**config.mk**
```make
export PLATFORM = asap7
export DESIGN_NAME = switch_debounce
export DESIGN_NICKNAME = d
export VERILOG_FILES = /design/src/rtl/switch_debounce_pkg.sv /design/src/rtl/debounce_ch.sv /design/src/rtl/switch_debounce.sv
export SDC_FILE = /design/constraint.sdc
export NUM_CORES = 1
export LEC_CHECK = 0
export BUFFER_PORTS_ARGS = -buffer_cell BUFx4_ASAP7_75t_R
export CAP_MARGIN = 20
export CORE_MARGIN = 1
export CORE_UTILIZATION = 56
export CORNER = WC
export CTS_BUF_LIST = BUFx16f_ASAP7_75t_R
export DETAILED_ROUTE_END_ITERATION = 10
export GPL_TIMING_DRIVEN = 0
export PLACE_DENSITY = 0.79
export SLEW_MARGIN = 25
export SYNTH_ARGS = -nofsm -noshare
export SYNTH_HDL_FRONTEND = slang
export SYNTH_SLANG_ARGS = --single-unit
```
**constraint.sdc**
```tcl
# times in ps, capacitances in fF
create_clock -name clk -period 480 [get_ports clk]
set_input_delay 24 -clock clk [delete_from_list [all_inputs] [get_ports clk]]
set_output_delay 24 -clock clk [all_outputs]
set_load 0.5 [all_outputs]
```
**src/rtl/switch_debounce_pkg.sv**
```systemverilog
// Shared types and constants for the multi-channel switch debouncer.
package switch_debounce_pkg;

    localparam int unsigned STATE_W = 2;

    typedef enum logic [STATE_W-1:0] {
        ST_LO      = 2'd0,
        ST_WAIT_HI = 2'd1,
        ST_HI      = 2'd2,
        ST_WAIT_LO = 2'd3
    } state_t;

endpackage : switch_debounce_pkg

```
**src/rtl/debounce_ch.sv**
```systemverilog
// Single-channel conditioner: two-flop synchroniser, qualification FSM and
// counter, registered level plus one-cycle rise/fall pulses.
module debounce_ch
    import switch_debounce_pkg::*;
#(
    parameter int unsigned DEBOUNCE_CYCLES = 1_000_000
) (
    input  logic clk,
    input  logic rst_n,
    input  logic raw,
    output logic level,
    output logic rise,
    output logic fall
);

    localparam int unsigned      CNT_W   = $clog2(DEBOUNCE_CYCLES);
    localparam logic [CNT_W-1:0] CNT_MAX = CNT_W'(DEBOUNCE_CYCLES - 1);
    localparam logic [CNT_W-1:0] CNT_ONE = CNT_W'(1);

    logic             sync1;
    logic             sync2;
    state_t           state;
    state_t           state_d;
    logic [CNT_W-1:0] cnt;
    logic [CNT_W-1:0] cnt_d;
    logic             level_d;
    logic             rise_d;
    logic             fall_d;

    // Metastability guard; the FSM only ever looks at sync2.
    always_ff @(posedge clk or negedge rst_n) begin
        if (!rst_n) begin
            sync1 <= 1'b0;
            sync2 <= 1'b0;
        end else begin
            sync1 <= raw;
            sync2 <= sync1;
        end
    end

    always_ff @(posedge clk or negedge rst_n) begin
        if (!rst_n) begin
            state <= ST_LO;
            cnt   <= '0;
            level <= 1'b0;
            rise  <= 1'b0;
            fall  <= 1'b0;
        end else begin
            state <= state_d;
            cnt   <= cnt_d;
            level <= level_d;
            rise  <= rise_d;
            fall  <= fall_d;
        end
    end

    // A single opposite sample in a wait state drops back to the settled state.
    always_comb begin
        state_d = state;
        cnt_d   = cnt;
        level_d = level;
        rise_d  = 1'b0;
        fall_d  = 1'b0;
        unique case (state)
            ST_LO: begin
                if (sync2) begin
                    state_d = ST_WAIT_HI;
                    cnt_d   = CNT_ONE;
                end else begin
                    cnt_d = '0;
                end
            end
            ST_WAIT_HI: begin
                if (!sync2) begin
                    state_d = ST_LO;
                    cnt_d   = '0;
                end else if (cnt == CNT_MAX) begin
                    state_d = ST_HI;
                    cnt_d   = '0;
                    level_d = 1'b1;
                    rise_d  = 1'b1;
                end else begin
                    cnt_d = cnt + CNT_ONE;
                end
            end
            ST_HI: begin
                if (!sync2) begin
                    state_d = ST_WAIT_LO;
                    cnt_d   = CNT_ONE;
                end else begin
                    cnt_d = '0;
                end
            end
            ST_WAIT_LO: begin
                if (sync2) begin
                    state_d = ST_HI;
                    cnt_d   = '0;
                end else if (cnt == CNT_MAX) begin
                    state_d = ST_LO;
                    cnt_d   = '0;
                    level_d = 1'b0;
                    fall_d  = 1'b1;
                end else begin
                    cnt_d = cnt + CNT_ONE;
                end
            end
            default: begin
                state_d = ST_LO;
                cnt_d   = '0;
            end
        endcase
    end

endmodule : debounce_ch

```
**src/rtl/switch_debounce.sv**
```systemverilog
// Multi-channel switch/button debouncer: WIDTH independent debounce_ch copies.
module switch_debounce
    import switch_debounce_pkg::*;
#(
    parameter int unsigned WIDTH           = 3,
    parameter int unsigned DEBOUNCE_CYCLES = 1_000_000
) (
    input  logic             clk,
    input  logic             rst_n,
    input  logic [WIDTH-1:0] sw_in,
    output logic [WIDTH-1:0] sw_level,
    output logic [WIDTH-1:0] sw_rise,
    output logic [WIDTH-1:0] sw_fall
);

    for (genvar i = 0; i < int'(WIDTH); i++) begin : g_ch
        debounce_ch #(
            .DEBOUNCE_CYCLES(DEBOUNCE_CYCLES)
        ) u_ch (
            .clk  (clk),
            .rst_n(rst_n),
            .raw  (sw_in[i]),
            .level(sw_level[i]),
            .rise (sw_rise[i]),
            .fall (sw_fall[i])
        );
    end

endmodule : switch_debounce
```
## After elaboration in Yosys (flattened, before gate mapping)

Cells that the tools add are included.
W data, S select, Z words.

| cells by class | value |
|---|---|
| add/subtract/negate cells | 3 |
| equality and inequality tests | 36 |
| multiplexer cells | 69 |
| reduce and logical (&&, ||, !) cells | 12 |

Operator list:

| cell | number |
|---|---|
| $pmux W20 S4 | 3 |
| $mux W20 | 9 |
| $add A20 B1 Y20 const B | 3 |
| $eq A20 B20 Y1 const B | 3 |
| $mux W2 | 18 |
| $mux W1 | 33 |
| $ne A2 B1 Y1 const B | 12 |
| $pmux W2 S4 | 3 |
| $reduce_and A5 Y1 | 3 |
| $eq A2 B2 Y1 const B | 6 |
| $ne A2 B2 Y1 const B | 6 |
| $reduce_and A4 Y1 | 3 |
| $ne A3 B1 Y1 const B | 3 |
| $ne A3 B3 Y1 const B | 3 |
| $eq A2 B1 Y1 const B | 3 |
| $logic_not A2 Y1 | 3 |
| $pmux W1 S2 | 3 |
| $reduce_bool A2 Y1 | 3 |

| word-level totals | value |
|---|---|
| register bits after elaboration | 81 |
| word-level logic and storage cells | 141 |

## Longest topological paths before layout

Gate-level depths: netlist of run 1.

| depth | value |
|---|---|
| depth in word-level cells | 4 |
| depth in mapped cells | 7 |
| depth with buffers taken out | 4 |

## Modules after synthesis

From an unflattened synthesis of run 1, not the netlist that was laid out.

| unflattened totals | value |
|---|---|
| cell total of the unflattened synthesis | 362 |
| area total of the unflattened synthesis | 58.058 um^2 |

Modules (own cells, without submodules):

| module | instances | cells each | area an instance (um^2) | seq. area each (um^2) |
|---|---|---|---|---|
| debounce_ch (g_ch[0].u_ch ...) | 2 | 115 | 18.721 | 10.235 |
| debounce_ch (g_ch[2].u_ch) | 1 | 132 | 20.616 | 10.235 |

## Worst setup path before layout of run 1

OpenSTA, ideal clock, no wires.

| timing | value |
|---|---|
| kind | register to register |
| start point | reg g_ch[1].u_ch.cnt[0] |
| end point | reg g_ch[1].u_ch.level |
| data arrival time | 465.1 ps |
| data required time | 469.4 ps |
| setup slack | 4.3 ps |
| stages on the path, launching flop included | 7 |
| path buffers | 2 |
| path through | DFFASRHQNx1 -> OR5x1 -> BUFx6f -> OR4x1 -> OR5x1 -> OA211x2 -> BUFx6f |

| on the way | value |
|---|---|
| word-level cells in the longest chain between the ends | 3 |
| elaborated cells on any way between the ends | 4 |

Ends and longest elaborated chain:

| element | RTL line | text |
|---|---|---|
| from (decl) | debounce_ch.sv:24 | `logic [CNT_W-1:0] cnt;` |
| from (signal assigned) | debounce_ch.sv:50 | `cnt <= cnt_d;` |
| $eq A20 B20 Y1 * | debounce_ch.sv:77, debounce_ch.sv:98 |  |
| $ne A2 B1 Y1 (no line) | - |  |
| $reduce_and A5 Y1 (no line) * | - |  |
| to (signal assigned) | debounce_ch.sv:51 | `level <= level_d;` |
| to (decl) | debounce_ch.sv:11 | `output logic level,` |

Every way passes the cells marked *; elsewhere a longest branch is shown, timed or not.
A chain may end at the register's enable or synchronous reset.

## Worst setup path in the final report of run 1

| timing | value |
|---|---|
| start point | reg g_ch[0].u_ch.cnt[4] |
| end point | reg g_ch[0].u_ch.cnt[10] |

| on the way | value |
|---|---|
| word-level cells in the longest chain between the ends | 4 |
| elaborated cells on any way between the ends | 6 |

Ends and longest elaborated chain:

| element | RTL line | text |
|---|---|---|
| from (decl) | debounce_ch.sv:24 |  |
| from (signal assigned) | debounce_ch.sv:50 |  |
| $add A20 B1 Y20 or $eq A20 B20 Y1 (tied branches) | - |  |
| $mux W20 * | debounce_ch.sv:77, debounce_ch.sv:98 |  |
| $mux W20, on equally long branches | debounce_ch.sv:95, debounce_ch.sv:74 |  |
| $pmux W20 S4 * | debounce_ch.sv:64 | `unique case (state)` |
| net g_ch[0].u_ch.cnt_d[10] | debounce_ch.sv:25 | `logic [CNT_W-1:0] cnt_d;` |

Mark *: on every way through the listed nets, which the timed path passes. The rest lies on a longest branch.

==> results of run 1 <==
## synthesized netlist by cell type, types with 8 or more instances
| cell type | n |
|---|---|
| DFFASRHQNx1 | 81 |
| INVx1 | 48 |
| AND3x1 | 40 |
| OR3x1 | 33 |
| BUFx2 | 29 |
| NAND2x1 | 25 |
| OR4x1 | 22 |
| AND2x2 | 15 |
| OAI21x1 | 15 |
| NOR2x1 | 12 |
| OR2x2 | 12 |
| AO31x2 | 11 |
| OA211x2 | 11 |
| NOR3x1 | 8 |
## worst reg2reg max path: stages, from the launching register on
cell and delay, ps:
DFFASRHQNx1 95, OR5x1 85, BUFx6f 36, OR5x1 93, OA21x2 61, OA211x2 65
BUFx2 31
## power breakdown
group	switching, W	internal [W]
sequential	0.00000151	0.0000927
clock	0.0000699	0.000107
combinational	0.0000108	0.00000645
total	0.0000822	0.000206
## how the worst max path moves through the flow
stage / from / end
floorplan: g_ch[1].u_ch.cnt[0] / g_ch[1].u_ch.level
global placement: g_ch[0].u_ch.cnt[0] / g_ch[0].u_ch.cnt[12]
detailed placement: g_ch[0].u_ch.cnt[0] / g_ch[0].u_ch.cnt[12]
CTS: g_ch[0].u_ch.cnt[2] / g_ch[0].u_ch.cnt[1]
global route: g_ch[0].u_ch.cnt[4] / g_ch[0].u_ch.cnt[14]
finish: g_ch[0].u_ch.cnt[4] / g_ch[0].u_ch.cnt[10]
## per-layer routing
| metal | GRT usage (%) | share of wire (%) | vias up |
|---|---|---|---|
| M7 | 0 | 0 | - |
| M6 | 0 | 0 | 0 |
| M5 | 2.50 | 2.3 | 0 |
| M4 | 1.65 | 6.1 | 28 |
| M3 | 16.9 | 55 | 163 |
| M2 | 17.2 | 37 | 2357 |
| M1 | - | - | 1606 |
## sequential cells by signal, indices dropped and copies added, names as in the netlist
name and flops:
g_ch.u_ch.level 3, g_ch.u_ch.fall 3, g_ch.u_ch.sync2 3, g_ch.u_ch.rise 3, g_ch.u_ch.sync1 3, g_ch.u_ch.state 6, g_ch.u_ch.cnt 60
## stage by stage
| stage | total power, W | hold slack (ps) | util, % | worst slack, ps | cells |
|---|---|---|---|---|---|
| 6_report | 0.000289 | 4.97 | 68.4 | 6.65 | 630 |
| 5_1_grt | 0.000297 | 4.05 | 68.4 | -2.19 | 630 |
| 4_1_cts | 0.000289 | 8.79 | 66.9 | 0.148 | 615 |
| 3_5_place_dp | 0.000111 | 42.6 | 63.0 | -15.6 | 589 |
| 3_3_place_gp | 0.000110 | 42.5 | 63.0 | -15.2 | 589 |
| 2_1_floorplan | 0.000106 | -4.25 | - | 4.29 | 498 |
## layout make-up
cell class	instances	area [um2]	area share [%]
Buffer	33	2.65	3.48
Clock buffer	9	2.89	3.79
Clock inverter	7	0.671	0.880
Inverter	48	2.10	2.76
Multi-Input combinational cell	255	27.7	36.4
Sequential cell	81	30.7	40.3
Tap cell	78	2.27	2.99
Tie cell	81	3.54	4.65
Timing Repair Buffer	38	3.66	4.80
## logic make-up after synthesis
| family | share of synthesized area (%) |
|---|---|
| AND/OR/NAND/NOR | 28.1 |
| flip-flops | 48.6 |
| buffers and inverters | 7.41 |
| AO/OA/AOI/OAI | 12.5 |
| XOR/XNOR | 3.30 |
| other | 0.0693 |
## repair_timing
item                                    CTS  global route
endpoints found under the hold margin     3            22
endpoints found under the setup margin   20            16
hold buffers                              6             2
setup buffers                             4            11
pin swaps                                 0             6
gates resized for setup                   0             3
==> flow_metrics.py, run 1 <==
metrics = {
    "outcome": {
        "status": "finished, final reports clean",
    },
    "layout": {
        "final.fill_count": 539,
        "final_area_um2": 76.2,
        "areaGrowthSynthToFinish_pct": 20.7,
        "mostFrequentLayoutCells": "DFFASRHQNx1, TIEHIx1, BUFx2, INVx1, AND3x1",
        "diodes": 0,
        "drive_gt1_share_pct": 29.5,
        "nNetsFinal": 552,
    },
    "die": {
        "rows": 39,
        "dieArea_um2": 159,
        "initial_core_util_pct": 56.6,
        "io_pins": 14,
        "die_h_um": 12.6,
        "core_area_um2": 111,
        "die_x_um": 12.6,
    },
    "power": {
        "leakagePower_nw": 809,
        "ir_worst_vdd_v": 0.00273,
        "cellPowerDensity_mw_per_mm2": 3800,
    },
    "clock_network": {
        "cts_sinks": 81,
        "insertion_delay_ps": 66,
        "numCtsBuffers": 9,
        "cts_root_buffer": "BUFx16f",
        "cts_max_level": 3,
        "tritoncts": "built",
        "clockBufferDepth": 2,
        "path_clk_slew_ps": 17,
    },
    "drt": {
        "wl_m4_um": 62,
        "vias_per_cell": 6.59,
        "first_pass_iters": 3,
        "wl_per_cell_um": 1.62,
        "vias": 4154,
        "initialDrtViolationCount": 73,
        "antenna_left": 0,
        "drc": 0,
        "m3WireLength_um": 557,
        "wl_um": 1020,
        "wl_m2_um": 377,
    },
    "yosys": {
        "yosysWarnings": 1,
        "ys_seq_area_share_pct": 48.6,
        "synth.area.top_cells": "DFFASRHQNx1, AND3x1, OR3x1",
        "synth_seq_cells": 81,
        "syn-instance-count": 418,
        "yosys.cell_types.count": 31,
        "synthArstFlopShare_pct": 100,
        "synth_area_per_cell_um2": 0.151,
        "syn-cell-area_um2": 63.1,
        "yosysTopAreaCellShare_pct": 48.6,
        "synth_top_area_cell": "DFFASRHQNx1",
        "synth-main-ff-cell": "DFFASRHQNx1",
    },
    "critical_path": {
        "reg2reg_slack_ps": 7,
        "timing.rr.end": "g_ch[0].u_ch.cnt[10]",
        "cp_slowest_cell": "DFFASRHQNx1",
        "cp_top_family": "simple AND/OR/NAND/NOR gates",
        "cp_slowest_stage_delay_ps": 95,
        "cp.arrival_ps": 530,
        "cp_num_buf_inv": 2,
        "required_ps": 537,
        "worstSetupPathType": "reg -> reg",
        "crit_path_end_kind": "flip-flop",
        "r2r.worst_path.cells": 6,
        "reg2reg_from": "g_ch[0].u_ch.cnt[4]",
        "cp-start-kind": "flip-flop",
        "path_cells": "OR5x1 -> BUFx6f -> OR5x1 -> OA21x2 -> OA211x2 -> BUFx2",
        "path_depth": 6,
        "crit_top_cell": "OR5x1",
        "cp_max_fo": 7,
    },
    "global_routing": {
        "grt_pass1_wl_um": 1690,
        "grt_usage_pct": 7.82,
        "grt_pass1_vias": 3907,
        "grt_overflow": 0,
        "grt_max_degree": 82,
    },
    "timing": {
        "fin_skew_ps": 4.89,
        "worst_pin_slew_ps": 152,
        "slew_headroom_pct": 52.4,
        "final-setup-viol-count": 0,
        "slew_viol_final": 0,
        "period_needed_ps": 473,
        "final.setup.tns_ps": 0,
        "hold_violations": 0,
        "fmax_mhz": 2110,
        "finalCritPeriodShare_pct": 98.6,
    },
    "placed_design": {
        "dp_hpwl_um": 690,
        "port_buffers": 13,
        "postPlaceCellArea_um2": 70.2,
        "place_congestion": 0.524,
    },
    "job": {
        "maxCapViolCount": 0,
    },
    "hold_path": {
        "hp-class": "in -> async",
    },
}
Note: power is estimated with default switching activity, not from simulation.
==> run 2: changes to the inputs <==
--- a/config.mk
+++ b/config.mk
@@ -10,7 +10,6 @@
 export CORE_MARGIN = 1
 export CORE_UTILIZATION = 56
 export CORNER = WC
-export CTS_BUF_LIST = BUFx16f_ASAP7_75t_R
 export DETAILED_ROUTE_END_ITERATION = 10
 export GPL_TIMING_DRIVEN = 0
 export PLACE_DENSITY = 0.79
==> run 2 against run 1 <==
  * Worst setup slack lost 2.2 ps
  * Fmax is 0.47% lower
  * Clock-buffer cell count up 1
  * Largest cell class unchanged
  * Die area is the same
  * Wire length fell by 1.7%
  * Clock skew up 5.6 ps
  * Worst hold slack gained 22 ps
==> flow_metrics.py, run 2 (synthesis results as in run 1) <==
metrics = {
    "layout": {
        "multiInputGateArea_um2": 27.7,
        "top_register": "g_ch.u_ch.cnt",
        "final.fill_count": 578,
        "largest_reg_flops": 60,
        "nNetsFinal": 560,
        "drive_gt1_share_pct": 30.5,
        "top_regs": "g_ch.u_ch.cnt: 60 flops, g_ch.u_ch.state: 6 flops",
        "mostFrequentLayoutCells": "DFFASRHQNx1, TIEHIx1, BUFx2, INVx1, AND3x1",
        "regArea_um2": 30.7,
        "areaGrowthSynthToFinish_pct": 17.7,
        "diodes": 0,
    },
    "critical_path": {
        "required_ps": 584,
        "worstSetupPathType": "reg -> reg",
        "cp_max_fo": 6,
        "cp.arrival_ps": 580,
        "reg2reg_from": "g_ch[0].u_ch.cnt[2]",
        "crit_path_end_kind": "flip-flop",
        "cp-startpoint": "g_ch[0].u_ch.cnt[2]",
        "cp-start-kind": "flip-flop",
    },
    "die": {
        "dieArea_um2": 159,
        "core_area_um2": 111,
        "rows": 39,
        "io_pins": 14,
        "die_h_um": 12.6,
        "initial_core_util_pct": 56.6,
        "die_x_um": 12.6,
    },
    "clock_network": {
        "cts_root_buffer": "BUFx2",
        "cts_max_level": 3,
        "tritoncts": "built",
        "cts_sinks": 81,
        "insertion_delay_ps": 103,
        "path_clk_slew_ps": 67,
        "clockBufferDepth": 2,
        "numCtsBuffers": 9,
    },
    "drt": {
        "wl_per_cell_um": 1.57,
        "first_pass_iters": 4,
        "wl_m4_um": 67,
        "vias_per_cell": 6.57,
        "initialDrtViolationCount": 84,
        "m3WireLength_um": 539,
        "vias": 4194,
        "wl_m2_um": 369,
        "antenna_left": 0,
        "wl_um": 1000,
        "drc": 0,
    },
    "timing": {
        "worst_pin_slew_ps": 160,
        "fin_skew_ps": 10.5,
        "period_needed_ps": 476,
        "slew_headroom_pct": 50.0,
        "fmax_mhz": 2100,
        "hold_violations": 0,
        "rsz0062_at_grt": "false",
        "whs_ps": 26.5,
        "slew_viol_final": 0,
        "final-setup-viol-count": 0,
        "finalCritPeriodShare_pct": 99.1,
    },
    "global_routing": {
        "grt_overflow": 0,
        "grt_max_degree": 82,
        "grt_pass1_wl_um": 1710,
        "grt_pass1_vias": 3950,
        "grt_usage_pct": 7.96,
    },
    "placed_design": {
        "place_congestion": 0.524,
        "port_buffers": 13,
        "dp_hpwl_um": 690,
    },
    "power": {
        "switching_share_pct": 36.0,
        "p_switching_w": 0.0000715,
        "power_w": 0.000199,
        "combPwrFrac_pct": 9.1,
        "clkPwrFrac_pct": 44.2,
        "leakagePower_nw": 754,
        "internal-power_w": 0.000126,
        "cellPowerDensity_mw_per_mm2": 2670,
        "pwr-share-seq_pct": 46.7,
        "ir_worst_vdd_v": 0.00178,
    },
    "outcome": {
        "status": "finished, final reports clean",
    },
    "hold_path": {
        "hp-class": "in -> reg",
        "hp-start": "sw_in[0]",
    },
    "job": {
        "maxCapViolCount": 0,
    },
}
-- run 2: cell count changes in the layout (fill, tap and decap cells not counted) --
cell     previous run  this run
BUFx16f            11         0
BUFx10              0         1
INVx2               1         0
BUFx8               0         1
BUFx2              51        69
-- run 2: final timing paths --
kind	cells past startpoint	slack, ps	to
setup / recovery	6	4	g_ch[0].u_ch.level
hold / removal	5	26	g_ch[0].u_ch.sync1
setup reg to reg	6	4	g_ch[0].u_ch.level
hold reg to reg	1	58	g_ch[0].u_ch.sync2
max in group asynchronous	5	391	g_ch[0].u_ch.cnt[8]
min in group asynchronous	5	27	g_ch[1].u_ch.cnt[18]
-- run 2: cell type report --
| cell class | instances | area share (%) |
|---|---|---|
| timing repair buffer | 47 | 5.28 |
| inverter | 48 | 2.83 |
| tie | 81 | 4.77 |
| tap | 78 | 3.06 |
| buffer | 32 | 3.47 |
| clock buffer | 10 | 1.16 |
| sequential | 81 | 41.3 |
| clock inverter | 6 | 0.824 |
| multi-input combinational | 255 | 37.3 |
-- run 2: worst max-delay path, stage by stage (launching register included) --
cell,delay [ps]
DFFASRHQNx1,108
OR5x1,84
BUFx6f,35
OR5x1,93
OR4x1,70
OA211x2,58
BUFx3,28
-- run 2: per-layer routing --
layer / share of wire [%] / track usage (%)
M7: 0 / 0
M6: 0 / 0
M5: 2.8 / 3.11
M4: 6.7 / 1.43
M3: 54 / 17.0
M2: 37 / 17.4
-- run 2: repair_timing --
| item | in CTS | in global routing |
|---|---|---|
| endpoints found under the hold margin | 84 | 1 |
| setup buffers | 8 | 10 |
| endpoints found under the setup margin | 27 | 23 |
| gates cloned | 0 | 0 |
| pin swaps | 0 | 8 |
| hold buffers | 15 | 1 |
-- run 2: power groups by stage --
stage          clock network, W   logic (W)  registers (W)
3_5_place_dp                  0   0.0000141      0.0000965
2_1_floorplan                 0  0.00000970      0.0000962
6_report              0.0000878   0.0000181      0.0000928
3_3_place_gp                  0   0.0000140      0.0000965
4_1_cts               0.0000893   0.0000170      0.0000929
5_1_grt               0.0000937   0.0000194      0.0000930
-- run 2: metrics by stage --
step	util (%)	TNS, ps	instance area, um2	std cells	setup slack, ps
after floorplan	-	0	66.6	498	4.29
after global placement	63.0	-143	70.2	589	-15.2
after detailed placement	63.0	-167	70.2	589	-15.6
after CTS	65.9	0	73.5	628	0.793
after global routing	66.7	0	74.3	638	0.0873
final	66.7	0	74.3	638	4.42
